==> src/rtl/axi_read_scheduler.sv <==
// axi_read_scheduler: round-robin sharing of one AXI read channel (AR + R) among MASTERS requesters.
// Latency: request in cycle N -> ARVALID in N+1; R beats pass through combinationally; one burst in flight.
// Backpressure: m_arready mirrors ARREADY for the granted master, RREADY mirrors m_rready[grant].
// Optional: define ARB_WATCHDOG_EN to abandon bursts that stall for TIMEOUT cycles.
module axi_read_scheduler #(
  parameter int MASTERS    = 3,
  parameter int ADDR_WIDTH = 26,
  parameter int DATA_WIDTH = 32,
  parameter int TIMEOUT    = 1024
) (
  input  logic                            clk,
  input  logic                            rst,
  // requester side
  input  logic [MASTERS-1:0]              m_arvalid,
  input  logic [MASTERS*ADDR_WIDTH-1:0]   m_araddr,
  input  logic [MASTERS*4-1:0]            m_arlen,
  output logic [MASTERS-1:0]              m_arready,
  output logic [MASTERS-1:0]              m_rvalid,
  output logic                            m_rlast,
  output logic [DATA_WIDTH-1:0]           m_rdata,
  input  logic [MASTERS-1:0]              m_rready,
  // AXI read port
  output logic                            ARVALID,
  output logic [3:0]                      ARID,
  output logic [3:0]                      ARLEN,
  output logic [ADDR_WIDTH-1:0]           ARADDR,
  input  logic                            ARREADY,
  input  logic                            RVALID,
  input  logic                            RLAST,
  input  logic [3:0]                      RID,
  input  logic [DATA_WIDTH-1:0]           RDATA,
  output logic                            RREADY,
  // status
  output logic                            busy,
  output logic                            err
);

  typedef enum logic [1:0] {
    ST_IDLE = 2'd0,
    ST_ADDR = 2'd1,
    ST_DATA = 2'd2
  } state_t;

  state_t                  r_state;
  state_t                  w_state_nxt;

  logic [1:0]              r_rr_ptr;
  logic [1:0]              r_grant;
  logic [ADDR_WIDTH-1:0]   r_araddr;
  logic [3:0]              r_arlen;
  logic [3:0]              r_beat_cnt;
  logic                    r_err;

  logic                    w_live;
  logic                    w_any;
  logic                    w_found;
  logic [1:0]              w_win;
  logic [1:0]              w_grant_inc;
  logic                    w_beat;
  logic                    w_last_beat;
  logic                    w_proto_err;
  logic                    w_wdog_fire;

  // Outputs are forced low during the reset cycle itself, not only after it.
  assign w_live = ~rst;
  assign w_any  = |m_arvalid;

  // Round-robin search: first requesting index at or after r_rr_ptr, wrapping.
  always_comb begin
    w_found = 1'b0;
    w_win   = r_rr_ptr;
    for (int k = 0; k < MASTERS; k++) begin
      if (!w_found && m_arvalid[(int'(r_rr_ptr) + k) % MASTERS]) begin
        w_found = 1'b1;
        w_win   = 2'((int'(r_rr_ptr) + k) % MASTERS);
      end
    end
  end

  assign w_grant_inc = (r_grant == 2'(MASTERS - 1)) ? 2'd0 : r_grant + 2'd1;

  // A beat is consumed only in DATA with the granted master ready.
  assign w_beat      = RREADY & RVALID;
  assign w_last_beat = w_beat & RLAST;

  // Protocol checks: stray beats outside DATA, wrong RID, RLAST vs beat count mismatch.
  assign w_proto_err = ((r_state != ST_DATA) && RVALID) ||
                       (w_beat && ((RID != {2'b00, r_grant}) ||
                                   ( RLAST && (r_beat_cnt != r_arlen)) ||
                                   (!RLAST && (r_beat_cnt == r_arlen))));

`ifdef ARB_WATCHDOG_EN
  logic [15:0] r_wdog;

  // Idle counter: restarts on every beat and on entry to ADDR/DATA, counts stalled cycles otherwise.
  always_ff @(posedge clk) begin
    if (rst) begin
      r_wdog <= '0;
    end else if ((r_state == ST_IDLE) || w_beat || ((r_state == ST_ADDR) && ARREADY)) begin
      r_wdog <= '0;
    end else begin
      r_wdog <= r_wdog + 16'd1;
    end
  end

  // Fires on the TIMEOUT-th consecutive stalled cycle; a beat in that cycle counts as progress.
  assign w_wdog_fire = (r_state != ST_IDLE) && !w_beat && (r_wdog == 16'(TIMEOUT - 1));
`else
  // Watchdog compiled out: a burst is never abandoned (TIMEOUT is never negative).
  assign w_wdog_fire = (TIMEOUT < 0);
`endif

  // FSM state register.
  always_ff @(posedge clk) begin
    if (rst) begin
      r_state <= ST_IDLE;
    end else begin
      r_state <= w_state_nxt;
    end
  end

  // FSM next-state: grant -> address handshake -> beats until RLAST (or watchdog abort).
  always_comb begin
    w_state_nxt = r_state;
    case (r_state)
      ST_IDLE: if (w_any)       w_state_nxt = ST_ADDR;
      ST_ADDR: if (ARREADY)     w_state_nxt = ST_DATA;
      ST_DATA: if (w_last_beat) w_state_nxt = ST_IDLE;
      default:                  w_state_nxt = ST_IDLE;
    endcase
    if (w_wdog_fire) begin
      w_state_nxt = ST_IDLE;
    end
  end

  // Grant/request latch, beat counter and round-robin pointer.
  always_ff @(posedge clk) begin
    if (rst) begin
      r_rr_ptr   <= '0;
      r_grant    <= '0;
      r_araddr   <= '0;
      r_arlen    <= '0;
      r_beat_cnt <= '0;
    end else begin
      if ((r_state == ST_IDLE) && w_any) begin
        r_grant  <= w_win;
        r_araddr <= m_araddr[int'(w_win)*ADDR_WIDTH +: ADDR_WIDTH];
        r_arlen  <= m_arlen[int'(w_win)*4 +: 4];
      end
      if ((r_state == ST_ADDR) && ARREADY) begin
        r_beat_cnt <= '0;
      end else if (w_beat) begin
        r_beat_cnt <= r_beat_cnt + 4'd1;
      end
      if (w_last_beat || w_wdog_fire) begin
        r_rr_ptr <= w_grant_inc;
      end
    end
  end

  // Sticky error flag, cleared only by reset.
  always_ff @(posedge clk) begin
    if (rst) begin
      r_err <= 1'b0;
    end else if (w_proto_err || w_wdog_fire) begin
      r_err <= 1'b1;
    end
  end

  // AXI address channel driven straight from the latched request.
  assign ARVALID = w_live && (r_state == ST_ADDR);
  assign ARID    = {2'b00, r_grant};
  assign ARLEN   = r_arlen;
  assign ARADDR  = r_araddr;
  assign RREADY  = w_live && (r_state == ST_DATA) && m_rready[r_grant];

  // Per-master handshake steering: one-hot to the granted master only.
  always_comb begin
    m_arready = '0;
    m_rvalid  = '0;
    for (int i = 0; i < MASTERS; i++) begin
      m_arready[i] = w_live && (r_state == ST_ADDR) && ARREADY && (r_grant == 2'(i));
      m_rvalid[i]  = w_live && (r_state == ST_DATA) && RVALID  && (r_grant == 2'(i));
    end
  end

  assign m_rdata = RDATA;
  assign m_rlast = RLAST;
  assign busy    = w_live && (r_state != ST_IDLE);
  assign err     = r_err;

endmodule

==> config.mk <==
export PLATFORM = ihp-sg13g2
export DESIGN_NAME = axi_read_scheduler
export DESIGN_NICKNAME = d
export VERILOG_FILES = /design/src/rtl/axi_read_scheduler.sv
export SDC_FILE = /design/constraint.sdc
export NUM_CORES = 1
export LEC_CHECK = 0
export BUFFER_PORTS_ARGS = -buffer_cell sg13g2_buf_2
export CAP_MARGIN = 25
export CORE_MARGIN = 20
export CORE_UTILIZATION = 46
export CTS_BUF_LIST = sg13g2_buf_4 sg13g2_buf_8
export CTS_CLUSTER_DIAMETER = 200
export DETAILED_ROUTE_END_ITERATION = 8
export HOLD_SLACK_MARGIN = 0.03
export MAX_ROUTING_LAYER = Metal4
export PLACE_DENSITY = 0.9
export SLEW_MARGIN = 20
export SYNTH_ARGS = -nofsm -noshare
export SYNTH_HDL_FRONTEND = slang
export SYNTH_SLANG_ARGS = --single-unit
==> constraint.sdc <==
create_clock -name clk -period 1.4 [get_ports clk]
set_input_delay 0.14 -clock clk [delete_from_list [all_inputs] [get_ports clk]]
set_output_delay 0.14 -clock clk [all_outputs]
set_load 0.05 [all_outputs]
==> impl_metrics.csv, run 1 <==
group,metric,value,unit
timing,worst-slew-pin-transition,0.2829,ns
timing,finalCritPeriodShare,0.9475,
critical_path,end_kind,"register",
drt,wl,15560,um
critical_path,critPathMaxFanout,8,
yosys,warnings_synthesis,1,
drt,remaining_number_of_nets_flagged_by_the_antenna_check_after_routing,0,
timing,finalSetupViolations,0,
timing,fanout_violations,0,
finish,finalNonFillerCells,592,
yosys,synthDistinctLibCells,28,
job,max_cap_violations,0,
yosys,postSynthCellCount,409,
grt,overflow,0,
clocking,cts_tree,"built",
timing,worst_slack,0.07343,ns
die,ios,214,
yosys,synth.largest_area_cell,"dfrbpq_1",
yosys,yosys.area.top_type_share,0.3736,
critical_path,critPathKind,"reg2reg",
grt,grt_max_degree,9,
yosys,cell_area_after_synthesis,0.005376,mm^2
drt,detail_route.iter0.violations,275,
outcome,outcome,"complete, no violations",
timing,hold-worst-slack,0.09915,ns
hold_path,min_path_type,"in2reg",
power,leakage,285.6,nW
drt,drt-vias-per-instance,5.596,
power,powerDensity,444.1,mW/mm^2
placement,post-place-cells,576,
timing,fin_tns_setup,0,ns
power,total_power,3.098,mW
clocking,max-clock-path-buffers,2,
critical_path,critical_path_arrival,1.43,ns
timing,fmax,753.8,MHz
finish,finalNetCount,724,
clocking,path_clk_slew,0.05,ns
drt,metal2_length,7865,um
grt,initial_antenna_violation_count,0,
clocking,h_tree_lvl_count,3,
timing,period_minus_slack,1.327,ns
placement,postPlaceCellArea,0.006808,mm^2
clocking,cts_resized,0,
finish,filler_cell_count,598,
grt,grt_first_pass_wirelength,23020,um
critical_path,critical_path_required,1.50,ns
clocking,hold_buffer_count_at_cts,0,
placement,hpwlAfterDp,13320,um
drt,num_vias,3313,
yosys,ys_seq_area_frac,0.3736,
placement,place_congestion,0.7710,
finish,fin_util,0.6357,
finish,design_area,0.006976,mm^2
placement,portBuffers,147,
drt,metal4RoutedLength,1152,um
die,tapcell.inserted,0,
yosys,synthTopCellsByArea,"dfrbpq_1 (37%), a21oi_1 (15%), o21ai_1 (9.8%)",
power,vdd_ir_drop_max,9.564,mV
die,site_row_count,27,
timing,slew_viol_final,0,
finish,multi_input_area,0.002595,mm^2
finish,mostFrequentLayoutCells,"buf_2 (149), a21oi_1 (90), o21ai_1 (58)",
yosys,synth.ff_latch_count,41,
grt,first_global_vias,3363,
finish,seq_area,0.002009,mm^2
placement,post-place-ws,0.1045,ns
clocking,root_buffer,"buf_4",
drt,top_signal_layer_used,"Metal4",
drt,routed_wire_length_per_instance,26.29,um
die,core_area,0.01097,mm^2
drt,dr_wl_metal3,6543,um
clocking,clk-insertion-delay-late,0.23,ns
timing,count_of_endpoints_failing_hold_in_the_final_timing_report,0,
drt,drc,0,
finish,drive_gt1_frac,0.2787,
timing,fin_worst_skew,0.005450,ns
yosys,syn_area_per_cell,13.14,um^2
finish,area_growth,29.77,%
die,die_w,148.1,um
die,die_area,0.02194,mm^2
clocking,clock_buffer_count_from_cts,9,
clocking,post_cts.repair.setup_buffers,0,
timing,relSlewSlack,0.8872,
finish,layout_commonest_cell,"buf_2",
drt,drt_pre_antenna_iters,4,
timing,grt_setup_unrepaired,"false",
critical_path,worst_setup_path_start_kind,"register",
grt,global_route.usage.total,0.1326,
clocking,numClockSinks,41,
die,die_h,148.1,um
die,initial_core_util,0.4899,
finish,antennaDiodeCount,0,
-- where the power goes --
| group | total (mW) | internal, mW | switching (mW) |
|---|---|---|---|
| combinational | 0.782 | 0.282 | 0.499 |
| clock | 0.539 | 0.251 | 0.287 |
| sequential | 1.78 | 1.72 | 0.0545 |
-- cells in the mapped netlist, drive strengths merged --
cell type  count
a21oi         90
buf           68
o21ai         58
dfrbpq        41
inv           38
and3          30
nor2          17
a22oi          8
and2           8
nor3           8
nand2          7
nand2b         6
xor2           6
mux2           5
nor2b          4
xnor2          4
nand3          2
nand3b         2
or2            2
nand4          1
nor4           1
or4            1
tiehi          1
tielo          1
-- critical path, cell delays in order (launching register included) --
cell,delay [ns]
dfrbpq_1,0.25
nand2b_1,0.08
a21oi_1,0.16
or2_1,0.24
buf_1,0.22
a21oi_1,0.13
a21oi_1,0.10
-- cells by family (layout without fill, tap and decap cells) --
| kind of cell | Yosys count | after routing | share of synthesized area |
|---|---|---|---|
| AO/OA/AOI/OAI | 156 | 156 | 0.2659 |
| XOR/XNOR | 10 | 10 | 0.02700 |
| buffers and inverters | 106 | 248 | 0.1438 |
| multiplexers | 5 | 5 | 0.01688 |
| flip-flops | 41 | 41 | 0.3736 |
| other | 2 | 43 | 0.002700 |
| AND/OR/NAND/NOR | 89 | 89 | 0.1701 |
-- cell type report --
type                            count  area share
Multi-Input combinational cell    260      0.3719
Clock inverter                      7    0.005462
Inverter                           38     0.02965
Sequential cell                    41      0.2879
Clock buffer                        9     0.01873
Tie cell                           43     0.04473
Timing Repair Buffer              194      0.2416
-- registers in the layout, summed over array words and instances, names as in the netlist --
register and count:
ARADDR 26, ARLEN 4, err 1, r_beat_cnt 4, r_grant 2, r_rr_ptr 2, r_state 2
-- path summary, 6_finish.rpt --
| kind | startpoint | endpoint | slack, ns | cells after the start |
|---|---|---|---|---|
| max | r_rr_ptr[0] | ARADDR[23] | 0.07 | 6 |
| min | rst | r_grant[0] | 0.1 | 2 |
| max reg2reg | r_rr_ptr[0] | ARADDR[23] | 0.07 | 6 |
| min reg2reg | err | err | 0.31 | 2 |
-- per-layer routing --
| layer | vias up | GRT usage |
|---|---|---|
| Metal5 | - | - |
| Metal3 | 158 | 0.1386 |
| Metal4 | 0 | 0.01192 |
| Metal2 | 1451 | 0.2455 |
| Metal1 | 1704 | - |
Power figures use the tool's default switching activity.
==> run 2, diff against run 1 <==
- CORE_MARGIN: 20 -> not set
- CORE_UTILIZATION: 46 -> 50
- PLACE_DENSITY: 0.9 -> 0.95
- clock period: 1.4 -> 1.65 ns (I/O delays scaled with it)
==> run 2 against run 1 <==
First-iteration DRC count increased by 2.5%. Cell area decreased by 0.73%. Sequential cell count unchanged. Worst setup slack improved by 0.20 ns. Non-clock buffer count fell by 5. Fmax shrank 3.6%. Largest power group unchanged.
==> impl_metrics.csv, run 2 (synthesis gave the netlist of run 1 again) <==
group,metric,value,unit
finish,finalNonFillerCells,587,
clocking,max-clock-path-buffers,2,
die,die_h,138.7,um
power,powerDensity,379.2,mW/mm^2
placement,post-place-cells,571,
drt,drc,0,
finish,area_growth,28.82,%
critical_path,worst_setup_path_start_kind,"register",
clocking,hold_buffer_count_at_cts,0,
grt,overflow,0,
finish,largest_register_ffs,26,
timing,fin_worst_skew,0.005463,ns
drt,remaining_number_of_nets_flagged_by_the_antenna_check_after_routing,0,
placement,portBuffers,147,
die,site_row_count,27,
outcome,outcome,"complete, no violations",
finish,layout_commonest_cell,"buf_2",
finish,mostFrequentLayoutCells,"buf_2 (149), a21oi_1 (90), o21ai_1 (58)",
placement,hpwlAfterDp,12320,um
finish,drive_gt1_frac,0.2777,
timing,relSlewSlack,0.8776,
critical_path,critical_path_required,1.76,ns
drt,detail_route.iter0.violations,282,
finish,antennaDiodeCount,0,
clocking,path_clk_slew,0.05,ns
finish,filler_cell_count,561,
grt,first_global_vias,3319,
finish,finalNetCount,719,
clocking,cts_tree,"built",
timing,count_of_endpoints_failing_hold_in_the_final_timing_report,0,
timing,fin_tns_setup,0,ns
grt,grt_max_degree,9,
critical_path,critPathKind,"reg2reg",
hold_path,min_path_type,"in2reg",
clocking,root_buffer,"buf_4",
timing,fanout_violations,0,
critical_path,critPathMaxFanout,8,
die,tapcell.inserted,0,
timing,period_minus_slack,1.376,ns
die,die_w,138.7,um
timing,grt_setup_unrepaired,"false",
grt,initial_antenna_violation_count,0,
finish,fin_util,0.6575,
drt,metal4RoutedLength,737,um
job,max_cap_violations,0,
clocking,clock_buffer_count_from_cts,9,
drt,wl,14690,um
timing,worst-slew-pin-transition,0.3068,ns
timing,fmax,726.9,MHz
grt,grt_first_pass_wirelength,22190,um
die,ios,214,
drt,metal2_length,7637,um
grt,global_route.usage.total,0.1428,
placement,place_congestion,0.7430,
critical_path,end_kind,"register",
drt,drt_pre_antenna_iters,4,
clocking,numClockSinks,41,
drt,drt-vias-per-instance,5.641,
timing,slew_viol_final,0,
clocking,clk-insertion-delay-late,0.23,ns
die,initial_core_util,0.5104,
die,core_area,0.01053,mm^2
timing,finalCritPeriodShare,0.8337,
drt,num_vias,3311,
power,leakage,263.8,nW
clocking,post_cts.repair.setup_buffers,0,
drt,dr_wl_metal3,6317,um
drt,routed_wire_length_per_instance,25.03,um
timing,finalSetupViolations,0,
power,vdd_ir_drop_max,5.717,mV
die,die_area,0.01923,mm^2
clocking,cts_resized,0,
critical_path,critical_path_arrival,1.48,ns
clocking,h_tree_lvl_count,3,
[run 2: changes by cell type in the layout (fill, tap and decap cells not counted)]
| cell | change |
|---|---|
| nor3_2 | -1 |
| buf_4 | -1 |
| buf_1 | -4 |
| nor3_1 | +1 |
[run 2: worst paths after layout]
kind | startpoint | endpoint | slack [ns] | cells after the start
hold reg to reg | err | err | 0.33 | 2
setup / recovery | r_state[1] | ARADDR[2] | 0.27 | 6
hold / removal | rst | r_grant[0] | 0.10 | 2
setup reg to reg | r_state[1] | ARADDR[2] | 0.27 | 6
[run 2: area by class of cell]
cell class | instances | area [um^2] | share of cell area
inverters | 38 | 206.8 | 0.02987
clock buffers | 9 | 130.6 | 0.01886
multi-input cells | 260 | 2587 | 0.3736
repair buffers | 189 | 1642 | 0.2371
tie cells | 43 | 312.1 | 0.04506
clock inverters | 7 | 38.10 | 0.005502
flip-flops and latches | 41 | 2009 | 0.2900
[run 2: power breakdown]
group	internal [mW]	switching, mW	total [mW]
sequential	1.46	0.0436	1.51
combinational	0.234	0.419	0.654
clock	0.213	0.254	0.467
[run 2: per-layer routing]
metal | global-route usage | share of wire | vias to the layer above
Metal1 | - | - | 1692
Metal2 | 0.2773 | 0.52 | 1491
Metal3 | 0.1471 | 0.43 | 128
Metal4 | 0.002431 | 0.050 | 0
Metal5 | - | 0 | -
[run 2: worst max-delay path: stages (launching register included)]
cell      delay (ns)
dfrbpq_1        0.25
nor2_1          0.16
nor2b_1         0.24
buf_1           0.20
buf_1           0.22
o21ai_1         0.09
a21oi_1         0.09
[run 2: metrics by stage]
stage / hold WS [ns] / power [mW] / cell area, um^2 / worst slack [ns]
after floorplan: 0.2467 / 2.027 / 5681 / 0.05447
after global placement: 0.2962 / 2.149 / 6757 / 0.3851
after detailed placement: 0.3145 / 2.171 / 6757 / 0.2983
after CTS: 0.08795 / 2.633 / 6926 / 0.2684
after global routing: 0.08247 / 2.734 / 6926 / 0.1548
final: 0.1038 / 2.626 / 6926 / 0.2743
==> run 3, diff against run 2 <==
- CORE_UTILIZATION: 50 -> 46
- PLACE_DENSITY: 0.95 -> 0.9
- clock period: 1.65 -> 1.3 ns (I/O delays scaled with it)
==> run 3 against run 2 <==
Combinational power grew 30%. Critical path depth shrank 1. Largest cell class unchanged. Clock power grew 24%. Routed wire length grew 0.35%. Via count shrank 2.0%. Clock skew grew 0.0032 ns. Critical path type is now reg2out.
==> impl_metrics.csv, run 3 (synthesis gave the netlist of run 1 again) <==
group,metric,value,unit
outcome,outcome,"complete, no violations",
finish,mostFrequentLayoutCells,"buf_2 (151), a21oi_1 (90), o21ai_1 (58)",
drt,drc,0,
timing,count_of_endpoints_failing_hold_in_the_final_timing_report,0,
die,initial_core_util,0.4724,
drt,remaining_number_of_nets_flagged_by_the_antenna_check_after_routing,0,
timing,fin_tns_setup,0,ns
critical_path,critical_path_arrival,1.13,ns
critical_path,crit_top_cell,"buf_2",
placement,place_congestion,0.7368,
finish,antennaDiodeCount,0,
finish,layout_commonest_cell,"buf_2",
drt,drt_pre_antenna_iters,4,
drt,routed_wire_length_per_instance,24.70,um
die,ios,214,
power,powerDensity,473.3,mW/mm^2
critical_path,end_kind,"primary output",
placement,postPlaceCellArea,0.006849,mm^2
timing,period_minus_slack,1.261,ns
timing,hold-worst-slack,0.08856,ns
clocking,clk-insertion-delay-late,0.23,ns
die,tapcell.inserted,0,
clocking,clock_buffer_count_from_cts,9,
timing,slew_viol_final,0,
finish,seq_area,0.002009,mm^2
power,proportion_of_power_drawn_by_combinational_gates,0.254,
clocking,cts_tree,"built",
finish,multi_input_area,0.002596,mm^2
timing,fanout_violations,0,
drt,num_vias,3244,
finish,design_area,0.007049,mm^2
placement,portBuffers,147,
die,die_h,143.1,um
timing,worst-slew-pin-transition,0.3204,ns
finish,drive_gt1_frac,0.2864,
timing,finalSetupViolations,0,
grt,overflow,0,
grt,grt_first_pass_wirelength,21610,um
job,max_cap_violations,0,
clocking,path_clk_slew,0.04,ns
critical_path,worst_path_largest_cell_delay,0.19,ns
die,site_row_count,28,
timing,fmax,793.1,MHz
drt,metal2_length,7728,um
timing,grt_setup_unrepaired,"true",
timing,fin_worst_skew,0.008615,ns
clocking,root_buffer,"buf_4",
clocking,numClockSinks,41,
timing,relSlewSlack,0.8722,
die,core_area,0.01138,mm^2
power,power_frac_clock,0.174,
critical_path,critPathMaxFanout,6,
drt,metal4RoutedLength,687,um
finish,largest_register_ffs,26,
drt,drt-vias-per-instance,5.434,
drt,wl,14740,um
finish,area_growth,31.12,%
critical_path,worst-path-buf-inv,3,
timing,finalCritPeriodShare,0.9700,
power,sequential_fraction_of_design_power,0.572,
hold_path,min_path_type,"in2reg",
finish,finalNonFillerCells,597,
power,p_sw,896.5,uW
placement,post-place-ws,0.09612,ns
finish,filler_cell_count,655,
critical_path,crit_path_top_delay_cell,"dfrbpq_1",
finish,fin_util,0.6194,
critical_path,crit_chain,"buf_1 > nand4_1 > buf_2 > nor2_1 > buf_2",
grt,global_route.usage.total,0.1320,
critical_path,critPathKind,"reg2out",
die,die_area,0.02048,mm^2
critical_path,worst_setup_path_start_kind,"register",
grt,first_global_vias,3282,
critical_path,worst_path_dominant_cell_family,"buffers and inverters",
clocking,hold_buffer_count_at_cts,0,
critical_path,critical_path_required,1.17,ns
clocking,max-clock-path-buffers,2,
power,leakage,303.8,nW
placement,hpwlAfterDp,12620,um
power,total_power,3.336,mW
power,internal-power,2.439,mW
finish,finalNetCount,729,
placement,post-place-cells,578,
die,die_w,143.1,um
grt,grt_max_degree,9,
grt,initial_antenna_violation_count,0,
drt,dr_wl_metal3,6327,um
drt,detail_route.iter0.violations,183,
power,vdd_ir_drop_max,5.611,mV
power,netSwitchingFraction,0.2687,
timing,worst_slack,0.03905,ns
clocking,h_tree_lvl_count,3,
## run 3: worst register-to-register path: cells and delay by family, from the launching register on
family	cells	stage delay, ns
and+or+nand+nor	2	0.25
buffers and inverters	2	0.33
DFF	1	0.23
AOI/OAI and AO/OA	3	0.26
## run 3: metal layers
| layer | vias up | track usage | part of all wire |
|---|---|---|---|
| Metal1 | 1713 | - | - |
| Metal2 | 1415 | 0.2424 | 0.52 |
| Metal3 | 116 | 0.1438 | 0.43 |
| Metal4 | 0 | 0.006385 | 0.047 |
| Metal5 | - | - | 0 |
## run 3: layout make-up
class | count | share of cell area
Multi-Input combinational cell | 260 | 0.3683
Sequential cell | 41 | 0.2849
Timing Repair Buffer | 199 | 0.2492
Tie cell | 43 | 0.04427
Inverter | 38 | 0.02934
Clock buffer | 9 | 0.01853
Clock inverter | 7 | 0.005405
## run 3: repair_timing
item / CTS / global route
pin swaps: 0 / 2
endpoints found under the hold margin: 0 / 0
gates resized for setup: 1 / 2
setup buffers: 0 / 3
setup endpoints to repair: 2 / 13
## run 3: path summary, 6_finish.rpt
check              startpoint           to  slack [ns]  cells past startpoint
hold reg to reg           err          err        0.32                      2
setup reg to reg  r_rr_ptr[0]   ARADDR[15]        0.10                      7
hold / removal            rst   r_state[0]        0.09                      2
setup / recovery   r_state[1]  m_rvalid[1]        0.04                      5
## run 3: power by group through the flow
stage               Combinational [mW]  Sequential [mW]  Clock (mW)
floorplan                        0.466             2.11           0
global placement                 0.817             1.93           0
detailed placement               0.840             1.93           0
CTS                              0.843             1.91       0.593
global route                     0.918             1.91       0.656
finish                           0.847             1.91       0.581
